[src/rtl/fsm_xy_monitor.sv]
// fsm_xy_monitor: observer for the {x,y} output code of the two-in/two-out
// FSM stage. It keeps saturating statistics on the sampled code stream and
// flags each completion of the Gray walk 00 -> 01 -> 11 -> 10.
//
// Ports:
//   clk      in   posedge clock
//   rst      in   asynchronous active-high reset
//   en       in   sample enable
//   x, y     in   observed code bits, code = {x,y}
//   clr      in   synchronous clear of statistics and detector state
//   rd_en    in   single-cycle read request
//   rd_sel   in   [2:0] read select: 0..3 cnt0..cnt3, 4 max_run,
//                 5 trans, 6 hits, 7 zero
//   rd_data  out  [CNT_W-1:0] registered read data, held while idle
//   rd_valid out  one-cycle pulse qualifying rd_data
//   seq_hit  out  one-cycle pulse after the edge that sampled the final 10
module fsm_xy_monitor #(
    parameter int CNT_W = 8
) (
    input  logic             clk,
    input  logic             rst,
    input  logic             en,
    input  logic             x,
    input  logic             y,
    input  logic             clr,
    input  logic             rd_en,
    input  logic [2:0]       rd_sel,
    output logic [CNT_W-1:0] rd_data,
    output logic             rd_valid,
    output logic             seq_hit
);

    typedef enum logic [1:0] {
        ST_IDLE,
        ST_S00,
        ST_S01,
        ST_S11
    } state_t;

    localparam logic [CNT_W-1:0] CNT_MAX  = '1;
    localparam logic [CNT_W-1:0] CNT_ZERO = '0;
    localparam logic [CNT_W-1:0] CNT_ONE  = {{(CNT_W-1){1'b0}}, 1'b1};

    function automatic logic [CNT_W-1:0] sat_inc(
        input logic [CNT_W-1:0] v
    );
        return (v == CNT_MAX) ? v : v + CNT_ONE;
    endfunction

    // ---------------------------------------------------------------
    // Registers
    // ---------------------------------------------------------------
    state_t           r_state;
    logic [CNT_W-1:0] r_cnt0;
    logic [CNT_W-1:0] r_cnt1;
    logic [CNT_W-1:0] r_cnt2;
    logic [CNT_W-1:0] r_cnt3;
    logic [CNT_W-1:0] r_trans;
    logic [CNT_W-1:0] r_run;
    logic [CNT_W-1:0] r_max;
    logic [CNT_W-1:0] r_hits;
    logic [1:0]       r_prev_code;
    logic             r_prev_valid;
    logic             r_seq_hit;
    logic [CNT_W-1:0] r_rd_data;
    logic             r_rd_valid;

    // ---------------------------------------------------------------
    // Combinational helpers
    // ---------------------------------------------------------------
    state_t           w_state_nxt;
    logic             w_hit;
    logic [1:0]       w_code;
    logic             w_sample;
    logic             w_same;
    logic             w_changed;
    logic [CNT_W-1:0] w_run_nxt;
    logic [CNT_W-1:0] w_rd_mux;

    assign w_code   = {x, y};
    // clr has priority: a sample in a clearing cycle is discarded.
    assign w_sample = en & ~clr;

    // Comparisons against the previous code only mean something once a
    // sample has been taken since reset/clear.
    assign w_same    = r_prev_valid & (w_code == r_prev_code);
    assign w_changed = r_prev_valid & (w_code != r_prev_code);
    assign w_run_nxt = w_same ? sat_inc(r_run) : CNT_ONE;

    // ---------------------------------------------------------------
    // Walk detector: state register
    // ---------------------------------------------------------------
    always_ff @(posedge clk or posedge rst) begin
        if (rst) begin
            r_state <= ST_IDLE;
        end else begin
            r_state <= w_state_nxt;
        end
    end

    // ---------------------------------------------------------------
    // Walk detector: next state / hit decode
    // A 00 from any state restarts the walk, which lets an aborted
    // walk overlap with a fresh one.
    // ---------------------------------------------------------------
    always_comb begin
        w_state_nxt = r_state;
        w_hit       = 1'b0;
        if (clr) begin
            w_state_nxt = ST_IDLE;
        end else if (en) begin
            case (r_state)
                ST_IDLE: begin
                    if (w_code == 2'b00) w_state_nxt = ST_S00;
                    else                 w_state_nxt = ST_IDLE;
                end
                ST_S00: begin
                    if (w_code == 2'b00)      w_state_nxt = ST_S00;
                    else if (w_code == 2'b01) w_state_nxt = ST_S01;
                    else                      w_state_nxt = ST_IDLE;
                end
                ST_S01: begin
                    if (w_code == 2'b00)      w_state_nxt = ST_S00;
                    else if (w_code == 2'b11) w_state_nxt = ST_S11;
                    else                      w_state_nxt = ST_IDLE;
                end
                ST_S11: begin
                    if (w_code == 2'b00) begin
                        w_state_nxt = ST_S00;
                    end else if (w_code == 2'b10) begin
                        w_state_nxt = ST_IDLE;
                        w_hit       = 1'b1;
                    end else begin
                        w_state_nxt = ST_IDLE;
                    end
                end
                default: w_state_nxt = ST_IDLE;
            endcase
        end
    end

    // ---------------------------------------------------------------
    // Per-code occurrence counters
    // ---------------------------------------------------------------
    always_ff @(posedge clk or posedge rst) begin
        if (rst) begin
            r_cnt0 <= CNT_ZERO;
            r_cnt1 <= CNT_ZERO;
            r_cnt2 <= CNT_ZERO;
            r_cnt3 <= CNT_ZERO;
        end else if (clr) begin
            r_cnt0 <= CNT_ZERO;
            r_cnt1 <= CNT_ZERO;
            r_cnt2 <= CNT_ZERO;
            r_cnt3 <= CNT_ZERO;
        end else if (w_sample) begin
            case (w_code)
                2'b00:   r_cnt0 <= sat_inc(r_cnt0);
                2'b01:   r_cnt1 <= sat_inc(r_cnt1);
                2'b10:   r_cnt2 <= sat_inc(r_cnt2);
                default: r_cnt3 <= sat_inc(r_cnt3);
            endcase
        end
    end

    // ---------------------------------------------------------------
    // Transitions, run length and previous-code tracking
    // ---------------------------------------------------------------
    always_ff @(posedge clk or posedge rst) begin
        if (rst) begin
            r_trans      <= CNT_ZERO;
            r_run        <= CNT_ZERO;
            r_max        <= CNT_ZERO;
            r_prev_code  <= 2'b00;
            r_prev_valid <= 1'b0;
        end else if (clr) begin
            r_trans      <= CNT_ZERO;
            r_run        <= CNT_ZERO;
            r_max        <= CNT_ZERO;
            r_prev_code  <= 2'b00;
            r_prev_valid <= 1'b0;
        end else if (w_sample) begin
            if (w_changed) begin
                r_trans <= sat_inc(r_trans);
            end
            r_run <= w_run_nxt;
            // max_run tracks the freshly updated run in the same edge.
            if (w_run_nxt > r_max) begin
                r_max <= w_run_nxt;
            end
            r_prev_code  <= w_code;
            r_prev_valid <= 1'b1;
        end
    end

    // ---------------------------------------------------------------
    // Hit counter and hit pulse
    // ---------------------------------------------------------------
    always_ff @(posedge clk or posedge rst) begin
        if (rst) begin
            r_hits    <= CNT_ZERO;
            r_seq_hit <= 1'b0;
        end else if (clr) begin
            r_hits    <= CNT_ZERO;
            r_seq_hit <= 1'b0;
        end else begin
            r_seq_hit <= w_sample & w_hit;
            if (w_sample && w_hit) begin
                r_hits <= sat_inc(r_hits);
            end
        end
    end

    // ---------------------------------------------------------------
    // Read port: the mux sees register outputs, so a read returns the
    // value from before any update (including a clear) on that edge.
    // ---------------------------------------------------------------
    always_comb begin
        w_rd_mux = CNT_ZERO;
        case (rd_sel)
            3'd0:    w_rd_mux = r_cnt0;
            3'd1:    w_rd_mux = r_cnt1;
            3'd2:    w_rd_mux = r_cnt2;
            3'd3:    w_rd_mux = r_cnt3;
            3'd4:    w_rd_mux = r_max;
            3'd5:    w_rd_mux = r_trans;
            3'd6:    w_rd_mux = r_hits;
            default: w_rd_mux = CNT_ZERO;
        endcase
    end

    always_ff @(posedge clk or posedge rst) begin
        if (rst) begin
            r_rd_data  <= CNT_ZERO;
            r_rd_valid <= 1'b0;
        end else begin
            r_rd_valid <= rd_en;
            if (rd_en) begin
                r_rd_data <= w_rd_mux;
            end
        end
    end

    assign rd_data  = r_rd_data;
    assign rd_valid = r_rd_valid;
    assign seq_hit  = r_seq_hit;

endmodule

[config.mk]
export PLATFORM = ihp-sg13g2
export DESIGN_NAME = fsm_xy_monitor
export DESIGN_NICKNAME = d
export VERILOG_FILES = /design/src/rtl/fsm_xy_monitor.sv
export SDC_FILE = /design/constraint.sdc
export NUM_CORES = 1
export LEC_CHECK = 0
export BUFFER_PORTS_ARGS = -buffer_cell sg13g2_buf_2
export CAP_MARGIN = 10
export CELL_PAD_IN_SITES_DETAIL_PLACEMENT = 0
export CELL_PAD_IN_SITES_GLOBAL_PLACEMENT = 1
export CORE_MARGIN = 22
export CORE_UTILIZATION = 40
export DETAILED_ROUTE_END_ITERATION = 8
export PLACE_DENSITY = 0.69
export SKIP_CTS_REPAIR_TIMING = 1
export SLEW_MARGIN = 20
export SYNTH_ARGS = -nofsm -noshare
export SYNTH_HDL_FRONTEND = slang
export SYNTH_SLANG_ARGS = --single-unit
[constraint.sdc]
create_clock -name clk -period 6.23 [get_ports clk]
set_input_delay 1.869 -clock clk [delete_from_list [all_inputs] [get_ports clk]]
set_output_delay 1.869 -clock clk [all_outputs]
set_load 0.05 [all_outputs]
==> results of run 1 <==
==> layout make-up <==
class / count / area, um^2 / share of cell area [%]
clock buffer: 17 / 749 / 8.20
clock inverter: 1 / 5.44 / 0.0596
inverter: 18 / 98.0 / 1.07
multi-input combinational: 385 / 3990 / 43.6
sequential: 79 / 3870 / 42.4
timing repair buffer: 54 / 426 / 4.67
==> cell families after synthesis <==
group / after synthesis
simple gates: 229
compound gates: 98
flops: 79
buf+inv: 58
xor+xnor: 42
mux: 16
==> cell usage after synthesis <==
library cell	n	area (um^2)
sg13g2_nand3b_1	4	50.8
sg13g2_buf_8	3	70.8
sg13g2_buf_16	1	45.4
sg13g2_buf_4	6	87.1
sg13g2_and4_1	11	160
sg13g2_nor2_1	79	573
sg13g2_xnor2_1	13	189
sg13g2_nor3_1	13	118
sg13g2_a22oi_1	17	184
sg13g2_nor3_2	5	81.6
sg13g2_nor2_2	3	32.7
sg13g2_mux4_1	2	76.2
sg13g2_nand3_1	26	236
sg13g2_and3_1	8	102
sg13g2_a21oi_1	34	308
sg13g2_nor2b_1	9	81.6
sg13g2_buf_2	5	45.4
sg13g2_xor2_1	29	421
sg13g2_a221oi_1	8	116
sg13g2_nand2b_1	7	63.5
sg13g2_or2_1	3	27.2
sg13g2_nand4_1	12	131
sg13g2_buf_1	25	181
sg13g2_mux2_1	14	254
sg13g2_and2_1	8	72.6
sg13g2_a21o_1	12	152
sg13g2_or3_1	2	25.4
sg13g2_inv_1	18	98.0
sg13g2_dfrbpq_1	79	3870
sg13g2_or2_2	1	10.9
sg13g2_nand2_1	38	276
sg13g2_o21ai_1	27	245
==> power groups by stage <==
stage               Combinational (mW)  Clock, mW  Sequential, mW
floorplan                       0.0469          0           0.710
global placement                0.0605          0           0.707
detailed placement              0.0613          0           0.708
CTS                             0.0616      0.559           0.702
global route                    0.0676      0.577           0.703
finish                          0.0610      0.548           0.702
==> tightest hold or removal path, stage by stage (launching register included) <==
cell             delay, ns
sg13g2_dfrbpq_1       0.17
sg13g2_inv_1          0.03
sg13g2_o21ai_1        0.05
==> routing by layer <==
metal   up-vias  part of all wire, %  wire (um)
Metal1     1925                    -          -
Metal2     1685                   49       7280
Metal3       74                   48       7150
Metal4        0                  2.6        390
Metal5        -                    0          0
==> state kept, by name, indices dropped and copies added, names as in the netlist <==
signal and cells:
r_prev_code 2, r_cnt2 8, r_prev_valid 1, r_cnt3 8, r_run 8, r_state 2, rd_data 8, r_max 8
r_hits 8, r_cnt0 8, r_trans 8, rd_valid 1, r_cnt1 8, seq_hit 1
==> path summary, 6_finish.rpt <==
path                            startpoint          to  cells after the start
worst min-delay path            rd_data[7]  rd_data[7]                      2
worst max-delay path                     x    r_max[6]                     10
worst min register to register  rd_data[7]  rd_data[7]                      2
max in group asynchronous              rst    r_run[2]                      5
worst max register to register    r_run[0]    r_max[6]                      9
min in group asynchronous              rst   r_cnt1[5]                      2
==> impl_summary.md, run 1 <==
Clock network
The source-to-sink clock delay at the later pin of the worst-skew pair is 0.30 ns. The clock tree from TritonCTS is done. In this run the deepest clock path goes through 2 buffers. After clock tree synthesis, the clock-pin slew on the worst setup and hold paths is ~0.030 ns. The root buffer cell is sg13g2_buf_8. The tree built by TritonCTS fans out to 79 sinks. Clock tree synthesis inserted a total of 17 buffers.

The maximum level of the CTS H-tree is 4.

STA
Setup repair after global routing left no endpoint under its margin. The number of failing hold endpoints at the final stage came to 0. At the pin with the least slew margin, the transition time is 0.544 ns. Hold timing on the final database bottoms out at a slack of 0.290 ns.

In this run the tightest slew margin relative to its limit is between 70% and 80%. After layout, the worst path uses 54.2% of the clock period. The max-slew violation count is 0. The smallest clock period supported by the final layout is computed as 3.38 ns. The number of max-fanout violations in the final report is 1. The final setup violation count is 0. In the final timing run, aggregate negative setup slack is 0 ns. The clock arrives with 0.00852 ns of skew.

The worst-case setup margin in the final layout is 2.85 ns. The fmax is roughly 300 MHz.

Floorplan
After floorplanning, the core was divided into 38 placement rows. The count of pins on the block boundary is 20. The floorplan step defined a die boundary enclosing 0.0356 mm^2. Measured along the y axis, the die boundary spans 189 um. The starting utilization of the core area is 40.4%. In this run the horizontal extent of the chip is 189 um.

For this floorplan the total number of well-tap instances is 0. The core footprint is 0.0208 mm^2.

Synth
The netlist uses 32 different library cells. Multiplexer cells account for 3.94% of the synthesized area. The cell area after synthesis is 0.00839 mm^2. Counting flops and latches in the post-synthesis netlist gives just under 80. Of the total synthesized cell area, the portion taken by AND, OR, NAND and NOR gates is roughly 24%. The synthesized area per cell is 16.1 um^2.

Sequential cells were found to cover a little under half of the synthesized design area. The number of warning messages in the yosys log is 1. The synthesized netlist devotes 12.0% of its cell area to compound gates.

By area, the combinational part of the netlist is dominated by simple AND/OR/NAND/NOR gates. The xor-xnor portion of the synthesized cell area is under 10%. Synthesis produced a netlist with a net count of between 500 and 600.

The post-synthesis instance total is 522.

GRT
After global routing, the most crowded layer is Metal2. The Metal4 global-route usage is 0%. The number of antenna violations at the first check in global routing was 0. Global routing consumed, on the Metal3 layer, under 10% of the routing resources.

The number of global-route vias before repair came to 3,784. The maximum number of pins on one net before global-route repair is 17. In the global route stage, overall resource usage came out at 5.77%.

The wire length of the first global-routing pass is 23,800 um. The overflow left after global routing is 0. The global-route Metal2 utilization is between 10% and 20%.

Critical path
The critical path required time is about 6.4 ns. The critical path's slowest cell is sg13g2_a221oi_1. The critical path goes through buf_2 > xnor2_1 > nand3_1 > buf_1 > a22oi_1 > a22oi_1 > nand3_1 > a221oi_1 > nor2b_1 > a21o_1. The cell class contributing the biggest share of worst-path delay is compound AO/OA/AOI/OAI gates. The number of buffers and inverters on the critical path is 2. The internal reg-to-reg setup slack is around 4.3 ns. Along the worst path, the maximum fanout reaches 8. The data arrival time of the worst path is 3.55 ns. The worst setup path is launched from an input pin. The critical path in this run is classified as in2reg.

The kind of end point of the critical path is a flip-flop. On the worst path, the slowest cell contributes a delay of 0.49 ns.

Run status
The final reports fail on fanout limit. The run finished, with violations left.

Drt
In this run the remaining antenna-violating nets after routing total 0. For this run, design rule violations remaining after detail routing come to 0. The average detailed-routed wire length per instance is approximately 27 um. Using the TritonRoute via totals, the vias-per-cell ratio works out to 6.65. The first detailed-routing pass took 5 iterations.

The detailed router placed 3,684 vias in this run. The routed design has approximately 15,000 um of wire. The number of DRC markers in iteration 0 is between 150 and 200.

Cells and area
The end-of-flow core utilization is between 40 and 50%. The layout filler cell count is 1,244. Once layout is done, the placed cells without fillers occupy 0.00914 mm^2. The final net count is 565.

The area growth from synthesis to final layout is 8.96%. For this run, the number of standard cells in the final layout without fillers is 554. The repair_antennas step left the layout with diodes totalling 0.

The library cells used most frequently in the layout, excluding fill and tap cells, are sg13g2_nor2_1 (79), sg13g2_dfrbpq_1 (79), sg13g2_nand2_1 (38), sg13g2_buf_1 (35), sg13g2_a21oi_1 (34). Of the cells placed in the final design, the portion with a size suffix greater than 1 is roughly 8%.

Power
The fraction of power consumed by the clock network is between 40% and 50%. The switching power as a share of total power is 15.9%. In this run the power density over the cells is about 140 mW/mm^2.

The switching power total is approximately 0.21 mW. The total internal power is 1.10 mW. Sequential cells burn a little over half of the power. The reported leakage power is 771 nW. The worst-case IR drop observed on VDD is 1.59 mV. In this run, the combinational gates consume 4.7% of the power.

Power comes to around 1.3 mW.

Placed design
The count of placed standard cells including taps is 536. OpenSTA, run right after detailed placement, puts the worst setup slack at 2.54 ns. The routability-driven placement congestion ratio is between 0.5 and 0.6. The area of placed instances is 0.00838 mm^2. The number of buffers added on ports is 19. The half-perimeter wire length of the detailed placement result is 11,400 um.

Min path
The min-delay analysis places its worst path in the category reg2reg.

Run
Max-cap violations in this run came to 0.
No activity file was read; power rests on OpenSTA's default activity.
==> inputs of run 2 (changes only) <==
--- a/config.mk
+++ b/config.mk
@@ -12,7 +12,7 @@
 export CORE_MARGIN = 22
 export CORE_UTILIZATION = 40
 export DETAILED_ROUTE_END_ITERATION = 8
-export PLACE_DENSITY = 0.69
+export PLACE_DENSITY = 0.71
 export SKIP_CTS_REPAIR_TIMING = 1
 export SLEW_MARGIN = 20
 export SYNTH_ARGS = -nofsm -noshare
==> constraint.sdc (replaced) <==
create_clock -name clk -period 3.07 [get_ports clk]
set_input_delay 0.921 -clock clk [delete_from_list [all_inputs] [get_ports clk]]
set_output_delay 0.921 -clock clk [all_outputs]
set_load 0.05 [all_outputs]
==> run 2 against run 1 <==
Effect of this change: the run still ends with fanout limit unresolved; wire length is 1.3% higher; utilization is 0.18 points higher; worst hold slack better by 0.0017 ns; combinational power is 110% higher; die area stayed put; register-to-register slack worse by 3.0 ns; global-route usage is 0.090 points higher.
==> impl_summary.md, run 2 (synthesized netlist as in run 1, its figures left out) <==
STA
Setup repair after global routing left no endpoint under its margin. Setup violations remaining at the end of the flow were counted as 0. The max-slew violation count is 0.

After layout, the minimum clock period comes to 2.34 ns. The worst-case setup margin in the final layout is 0.733 ns. The relative max-transition margin is 85.7%.

The transition time of the tightest slew-check pin is 0.359 ns. The share of the cycle needed by the critical path after routing is 76.1%. The clock skew after layout is 0.00970 ns. In the final timing run, aggregate negative setup slack is 0 ns. The number of max-fanout violations in the final report is 1. The number of failing hold endpoints at the final stage is 0. Derived from the worst setup path, the maximum achievable clock frequency is 428 MHz.

Clock network
The sink count of the clock tree is 79. The clock tree from TritonCTS is done. Counting along the longest clock path gives a buffer depth of 2.

The source-to-sink clock delay at the later pin of the worst-skew pair is around 0.29 ns. The number of buffers inserted during clock tree synthesis is 17. Clock-pin slew was measured on the worst setup and hold paths at 0.03 ns. The maximum level of the CTS H-tree is 4. The root buffer cell is sg13g2_buf_8.

Drt
Dividing the detail-routed wire length by the instance count gives around 27 um. Once detail routing completed, the nets flagged for antenna violations numbered 0. The total via count in the routed design is 3,738. The count of unresolved DRC violations after routing is 0. Dividing the detail-routed via count by the number of cells gives 6.69.

The first detailed-routing pass ran for 4 iterations. The number of DRC markers in iteration 0 is 177. The final layout contains routed wiring with a total length of between 15,000 and 20,000 um.

Placed design
The number of buffers added on ports is 19. Prior to clock tree synthesis, the placed netlist has a worst setup slack of 0.481 ns. The routability-driven placement congestion ratio is 0.505.

In this run, placement finished with an instance count of 541. In this run the cell area measured after placement is 0.00842 mm^2. The half-perimeter wire length of the detailed placement result is 11,700 um.

Floorplan
The overall die height is 189 um. The total number of placement rows is 38. The tapcell count is 0. The die is between 150 and 200 um wide.

The floorplan step defined a die boundary enclosing 0.0356 mm^2. 20 I/O pins were placed. The initial utilization of the core area, before any placement, comes to 40.4%. The region available for standard cell placement spans just over 0.02 mm^2.

Power
The maximum resistive drop on vdd is 2.43 mV. For this design the total switching power over the nets is 0.419 mW. The power per standard cell area is between 200 and 300 mW/mm^2.

Sequential cells account for a little over half of the total power. For this design the static power due to leakage is 770 nW. The switching power as a share of total power is 15.8%.

Per report_power, the combinational group accounts for ~4.7% of the total. The total internal power is 2.23 mW. The clock network burns 41.6% of the power.

Critical path
The critical path is of the in2reg type. The worst setup path is launched from an input pin. Along the worst path, the maximum fanout reaches 7. On the critical path, the stage with the largest delay is an instance of sg13g2_nand3_1. STA classifies the critical path endpoint as a flip-flop.

The largest single stage delay on the critical path is 0.28 ns. Walking the worst path, the cells encountered are buf_2 > xnor2_1 > nand3_1 > buf_1 > a221oi_1 > nand4_1 > nand3_1 > a221oi_1 > buf_1 > nor3_2 > a21o_1. The critical path required time is 3.24 ns. The data arrival time of the worst path is 2.51 ns.

GRT
The first global-routing pass estimated 24,300 um of wire. The maximum number of pins on one net before global-route repair is 17. The number of antenna violations at the first check in global routing came to 0.

The number of global-route vias before repair is 3,830. Global routing used 5.86% of the available tracks across all layers. Global routing finished with a remaining overflow of 0.

Cells and area
In the layout the commonest cells are sg13g2_nor2_1 (79), sg13g2_dfrbpq_1 (79), sg13g2_buf_1 (39), sg13g2_nand2_1 (38), sg13g2_a21oi_1 (34). The final net count is 570. After the flow finishes, the layout carries non-filler instances totaling ~560. The area growth from synthesis to final layout is 9.41%. The number of antenna diodes is 0. Cells with a size suffix above 1 make up 8.23% of the layout.

The area of all placed cells without fillers is 0.00918 mm^2.

Min path
The path category of the worst min-delay check is reg2reg.

Run status
The checks that failed: fanout limit. The run finished, with violations left.

Run
The tool flagged a number of max-cap violations equal to 0.
-- run 2: cell types whose count changed in the layout (fill, tap and decap cells not counted), sizes merged --
cell  before  now
buf       71   76
-- run 2: final timing paths --
kind	from	endpoint	slack, ns	cells past startpoint
worst max-delay path	x	r_max[7]	0.73	11
worst min-delay path	rd_data[6]	rd_data[6]	0.29	2
worst max register to register	r_run[1]	r_max[7]	1.22	9
worst min register to register	rd_data[6]	rd_data[6]	0.29	2
max in group asynchronous	rst	r_max[7]	1.61	4
min in group asynchronous	rst	r_cnt1[5]	0.91	2
-- run 2: metal layers --
metal   GRT usage (%)  vias to the layer above  wire length, um
Metal1              -                     1939                -
Metal5              0                        -                0
Metal4         0.0250                        0              266
Metal3           9.83                       53             7220
Metal2           14.1                     1746             7520
-- run 2: critical path, delay by kind of cell --
family | cells | cell delay, ns
and+or+nand+nor | 4 | 0.63
buffers and inverters | 3 | 0.44
AOI/OAI and AO/OA | 3 | 0.36
xor gates and xnor gates | 1 | 0.16
-- run 2: metrics by stage --
stage	hold WS, ns	utilization, %	total power [mW]
6_report	0.291	44.2	2.65
5_1_grt	0.313	44.2	2.73
4_1_cts	0.292	44.2	2.67
3_5_place_dp	0.284	40.6	1.56
3_3_place_gp	0.283	40.6	1.56
2_1_floorplan	0.273	-	1.54
-- run 2: power by group through the flow --
stage	registers (mW)	logic (mW)	clock network, mW
2_1_floorplan	1.44	0.0952	0
3_3_place_gp	1.44	0.125	0
3_5_place_dp	1.44	0.127	0
4_1_cts	1.42	0.127	1.12
5_1_grt	1.43	0.139	1.16
6_report	1.42	0.126	1.10
-- run 2: area by class of cell --
type / count / area (um^2)
clock buffer: 17 / 749
clock inverter: 1 / 5.44
fill: 1253 / 11600
inverter: 18 / 98.0
multi-input combinational: 385 / 3990
sequential: 79 / 3870
timing repair buffer: 59 / 464
==> inputs of run 3 (changes only) <==
==> constraint.sdc (replaced) <==
create_clock -name clk -period 1.95 [get_ports clk]
set_input_delay 0.585 -clock clk [delete_from_list [all_inputs] [get_ports clk]]
set_output_delay 0.585 -clock clk [all_outputs]
set_load 0.05 [all_outputs]
==> run 3 against run 2 <==
Effect of this change: the flow still finishes with violations (fanout limit); cell area increased by 3.0%; combinational power rose by 67%; sequential power increased by 58%; worst hold slack improved by 0.0079 ns; count of clock-buffer cells in the layout stayed put; non-clock buffer count is 34 higher; wire length rose by 0.88%; global-route usage hardly changed; first-iteration DRC count increased by 12%; critical path depth shrank 1; cell count rose by 6.1%.
==> impl_summary.md, run 3 (synthesized netlist as in run 1, its figures left out) <==
Cells and area
In the final layout, flip-flops and latches occupy 0.00387 mm^2. In the final layout, the share of cells above drive strength 1 is 9.44%. The area occupied by multi-input gates is 0.00399 mm^2. The finished cells cover ~0.0095 mm^2. After filler insertion, the fill cell instance count of the layout stands at 1,244. The net count of the finished layout is about 600.

From synthesis to final layout, the design area changed by 12.7%. The number of antenna diodes is 0. In the layout the commonest cells are sg13g2_nor2_1 (79), sg13g2_dfrbpq_1 (79), sg13g2_buf_1 (64), sg13g2_nand2_1 (38), sg13g2_a21oi_1 (34).

Excluding fillers, the count of instances in the completed layout stands at between 500 and 600.

STA
Counting I/O delays and the setup requirement, the final critical path takes 1.76 ns. The max-slew violation count was 0. Setup violations remaining at the end of the flow were counted as 0. Setup repair after global routing left no endpoint under its margin. The number of failing hold endpoints at the final stage is 0. The number of max-fanout violations in the final report was 1. Once routing completed, OpenROAD measured the worst setup slack at 0.188 ns. The fmax is approximately 570 MHz.

The setup TNS after final layout is 0 ns. The share of the cycle needed by the critical path after routing is roughly nine tenths. Final hold analysis gives a worst-case slack of about 0.3 ns. The clock skew after layout is 0.00591 ns. For the pin with the worst max-slew slack, the measured transition is 0.285 ns. Measured against its own limit, the worst slew margin works out to 88.6%.

Clock network
The maximum level of the CTS H-tree is 4. After clock tree synthesis, the clock-pin slew on the worst setup and hold paths is 0.03 ns. TritonCTS built the clock tree.

The source-to-sink clock delay at the later pin of the worst-skew pair is 0.30 ns. Clock tree synthesis found a total of 79 sinks. The root buffer cell chosen for the clock tree is sg13g2_buf_8.

The number of clock buffers added by TritonCTS is 17. No sink is reached through more buffers than the 2 on the longest clock path.

GRT
The most heavily used metal layer in global routing is Metal2. The global-route Metal2 utilization is 14.0%. The number of global-route vias before repair came to 3,892. The Metal4 global-route usage is 0.163%. The number of antenna violations at the first check in global routing came to 0.

The total routing usage reported by global routing is under 10%. The first global-routing pass estimated 24,300 um of wire. For this run, global-route usage on Metal3 was measured as 9.89%. After global routing the overflow that remains totals 0.

The maximum number of pins on one net before global-route repair is 17.

Power
The maximum resistive drop on vdd is 4.29 mV. The reported leakage power is 752 nW. Dividing total power by cell area gives a power density of 446 mW/mm^2.

Critical path
In this run the critical register-to-register path is captured at r_max[0]. For the worst setup path, the data arrival time is 1.94 ns. The length in cells of the worst reg-to-reg path is 8. The internal reg-to-reg setup slack is 0.22 ns. The critical path required time is around 2.1 ns. The launching point of the worst reg2reg path is r_run[1]. STA classifies the critical path endpoint as a flip-flop. Traced cell by cell, the critical path runs through buf_2 > xnor2_1 > and3_1 > o21ai_1 > a221oi_1 > buf_1 > nor2_2 > nor3_1 > nor3_2 > a21o_1.

The class of the most critical setup path is in2reg. For this run, the slowest stage of the critical path takes 0.27 ns. The critical path's slowest cell is sg13g2_a221oi_1.

In this run the worst path has a maximum fanout of 7. STA classifies the critical path startpoint as an input pin.

Drt
The detailed-router iteration count before antenna repair is 4. The total via count in the routed design is approximately 3,800. Dividing the detail-routed wire length by the instance count gives 25.5 um.

The ratio of routed vias to standard cells is 6.44. Detailed routing placed a total of 300 um of wire on Metal4. In this run the remaining antenna-violating nets after routing total 0.

The routed length on Metal2 is 7700 um. The total wire length is around 15,000 um. For this run, design rule violations remaining after detail routing come to 0. The routed design uses 7150 um of Metal3 wire. The number of DRC markers in iteration 0 is just under 200.

Run status
The run finished, with violations left. The final reports fail on fanout limit.

Floorplan
The total number of placement rows is 38. The tapcell count is 0. The region available for standard cell placement spans about 0.021 mm^2. The floorplan die area is 0.0356 mm^2. Once the floorplan was initialized, standard cells occupied between 40% and 50% of the core.

In this run the count of I/O pins placed on the die edge is 20. The overall die height is 189 um. Measured along the x axis, the die boundary spans 189 um.

Placed design
The HPWL after detailed placement is 11,800 um. The placed instances occupy a cell area of 0.00868 mm^2. The placement-stage worst setup slack is -0.214 ns. Routability-driven placement finished with a final weighted congestion of 0.505.

The count of placed standard cells including taps is around 570. Input and output buffers added on the ports amount to 19.

Run
The number of maximum-capacitance violations is 0.

Min path
The hold-critical path depth is 2. For hold timing, the worst endpoint is rd_data[6]. The startpoint identified for the worst hold timing path is rd_data[6]. In this run the worst hold path is classified as reg2reg.
run 3: power by group:
part           switching, mW  internal [mW]
clock                  0.534           1.23
combinational          0.132         0.0780
sequential            0.0196           2.22
run 3: critical path: cells and delay by family:
family / cells / cell delay, ns
and+or+nand+nor: 4 / 0.51
AOI/OAI and AO/OA: 3 / 0.47
buffers and inverters: 2 / 0.21
xor gates and xnor gates: 1 / 0.15
run 3: final cells by class:
cell class,instances,area share [%]
inverter,18,1.06
clock buffer,17,7.93
timing repair buffer,93,7.81
multi-input combinational,385,42.2
clock inverter,1,0.0576
sequential,79,40.9
run 3: how the worst max path moves through the flow:
stage                     from  endpoint  slack [ns]  cells past startpoint
after floorplan              y  r_max[2]        0.06                     11
after global placement       y  r_max[0]       -0.17                     10
after detailed placement     y  r_max[0]       -0.21                     10
after CTS                    y  r_max[0]         0.1                     10
after global routing         y  r_max[0]        0.07                     10
final                        y  r_max[0]        0.19                     10
run 3: stage by stage:
step	total power [mW]	util, %
floorplan	2.42	-
global placement	2.47	41.8
detailed placement	2.47	41.8
CTS	4.24	45.5
global route	4.33	45.5
finish	4.22	45.5
run 3: per-layer routing:
metal | part of all wire, % | up-vias
Metal1 | - | 2000
Metal3 | 47 | 58
Metal4 | 2.0 | 0
Metal2 | 51 | 1761
Metal5 | 0 | -
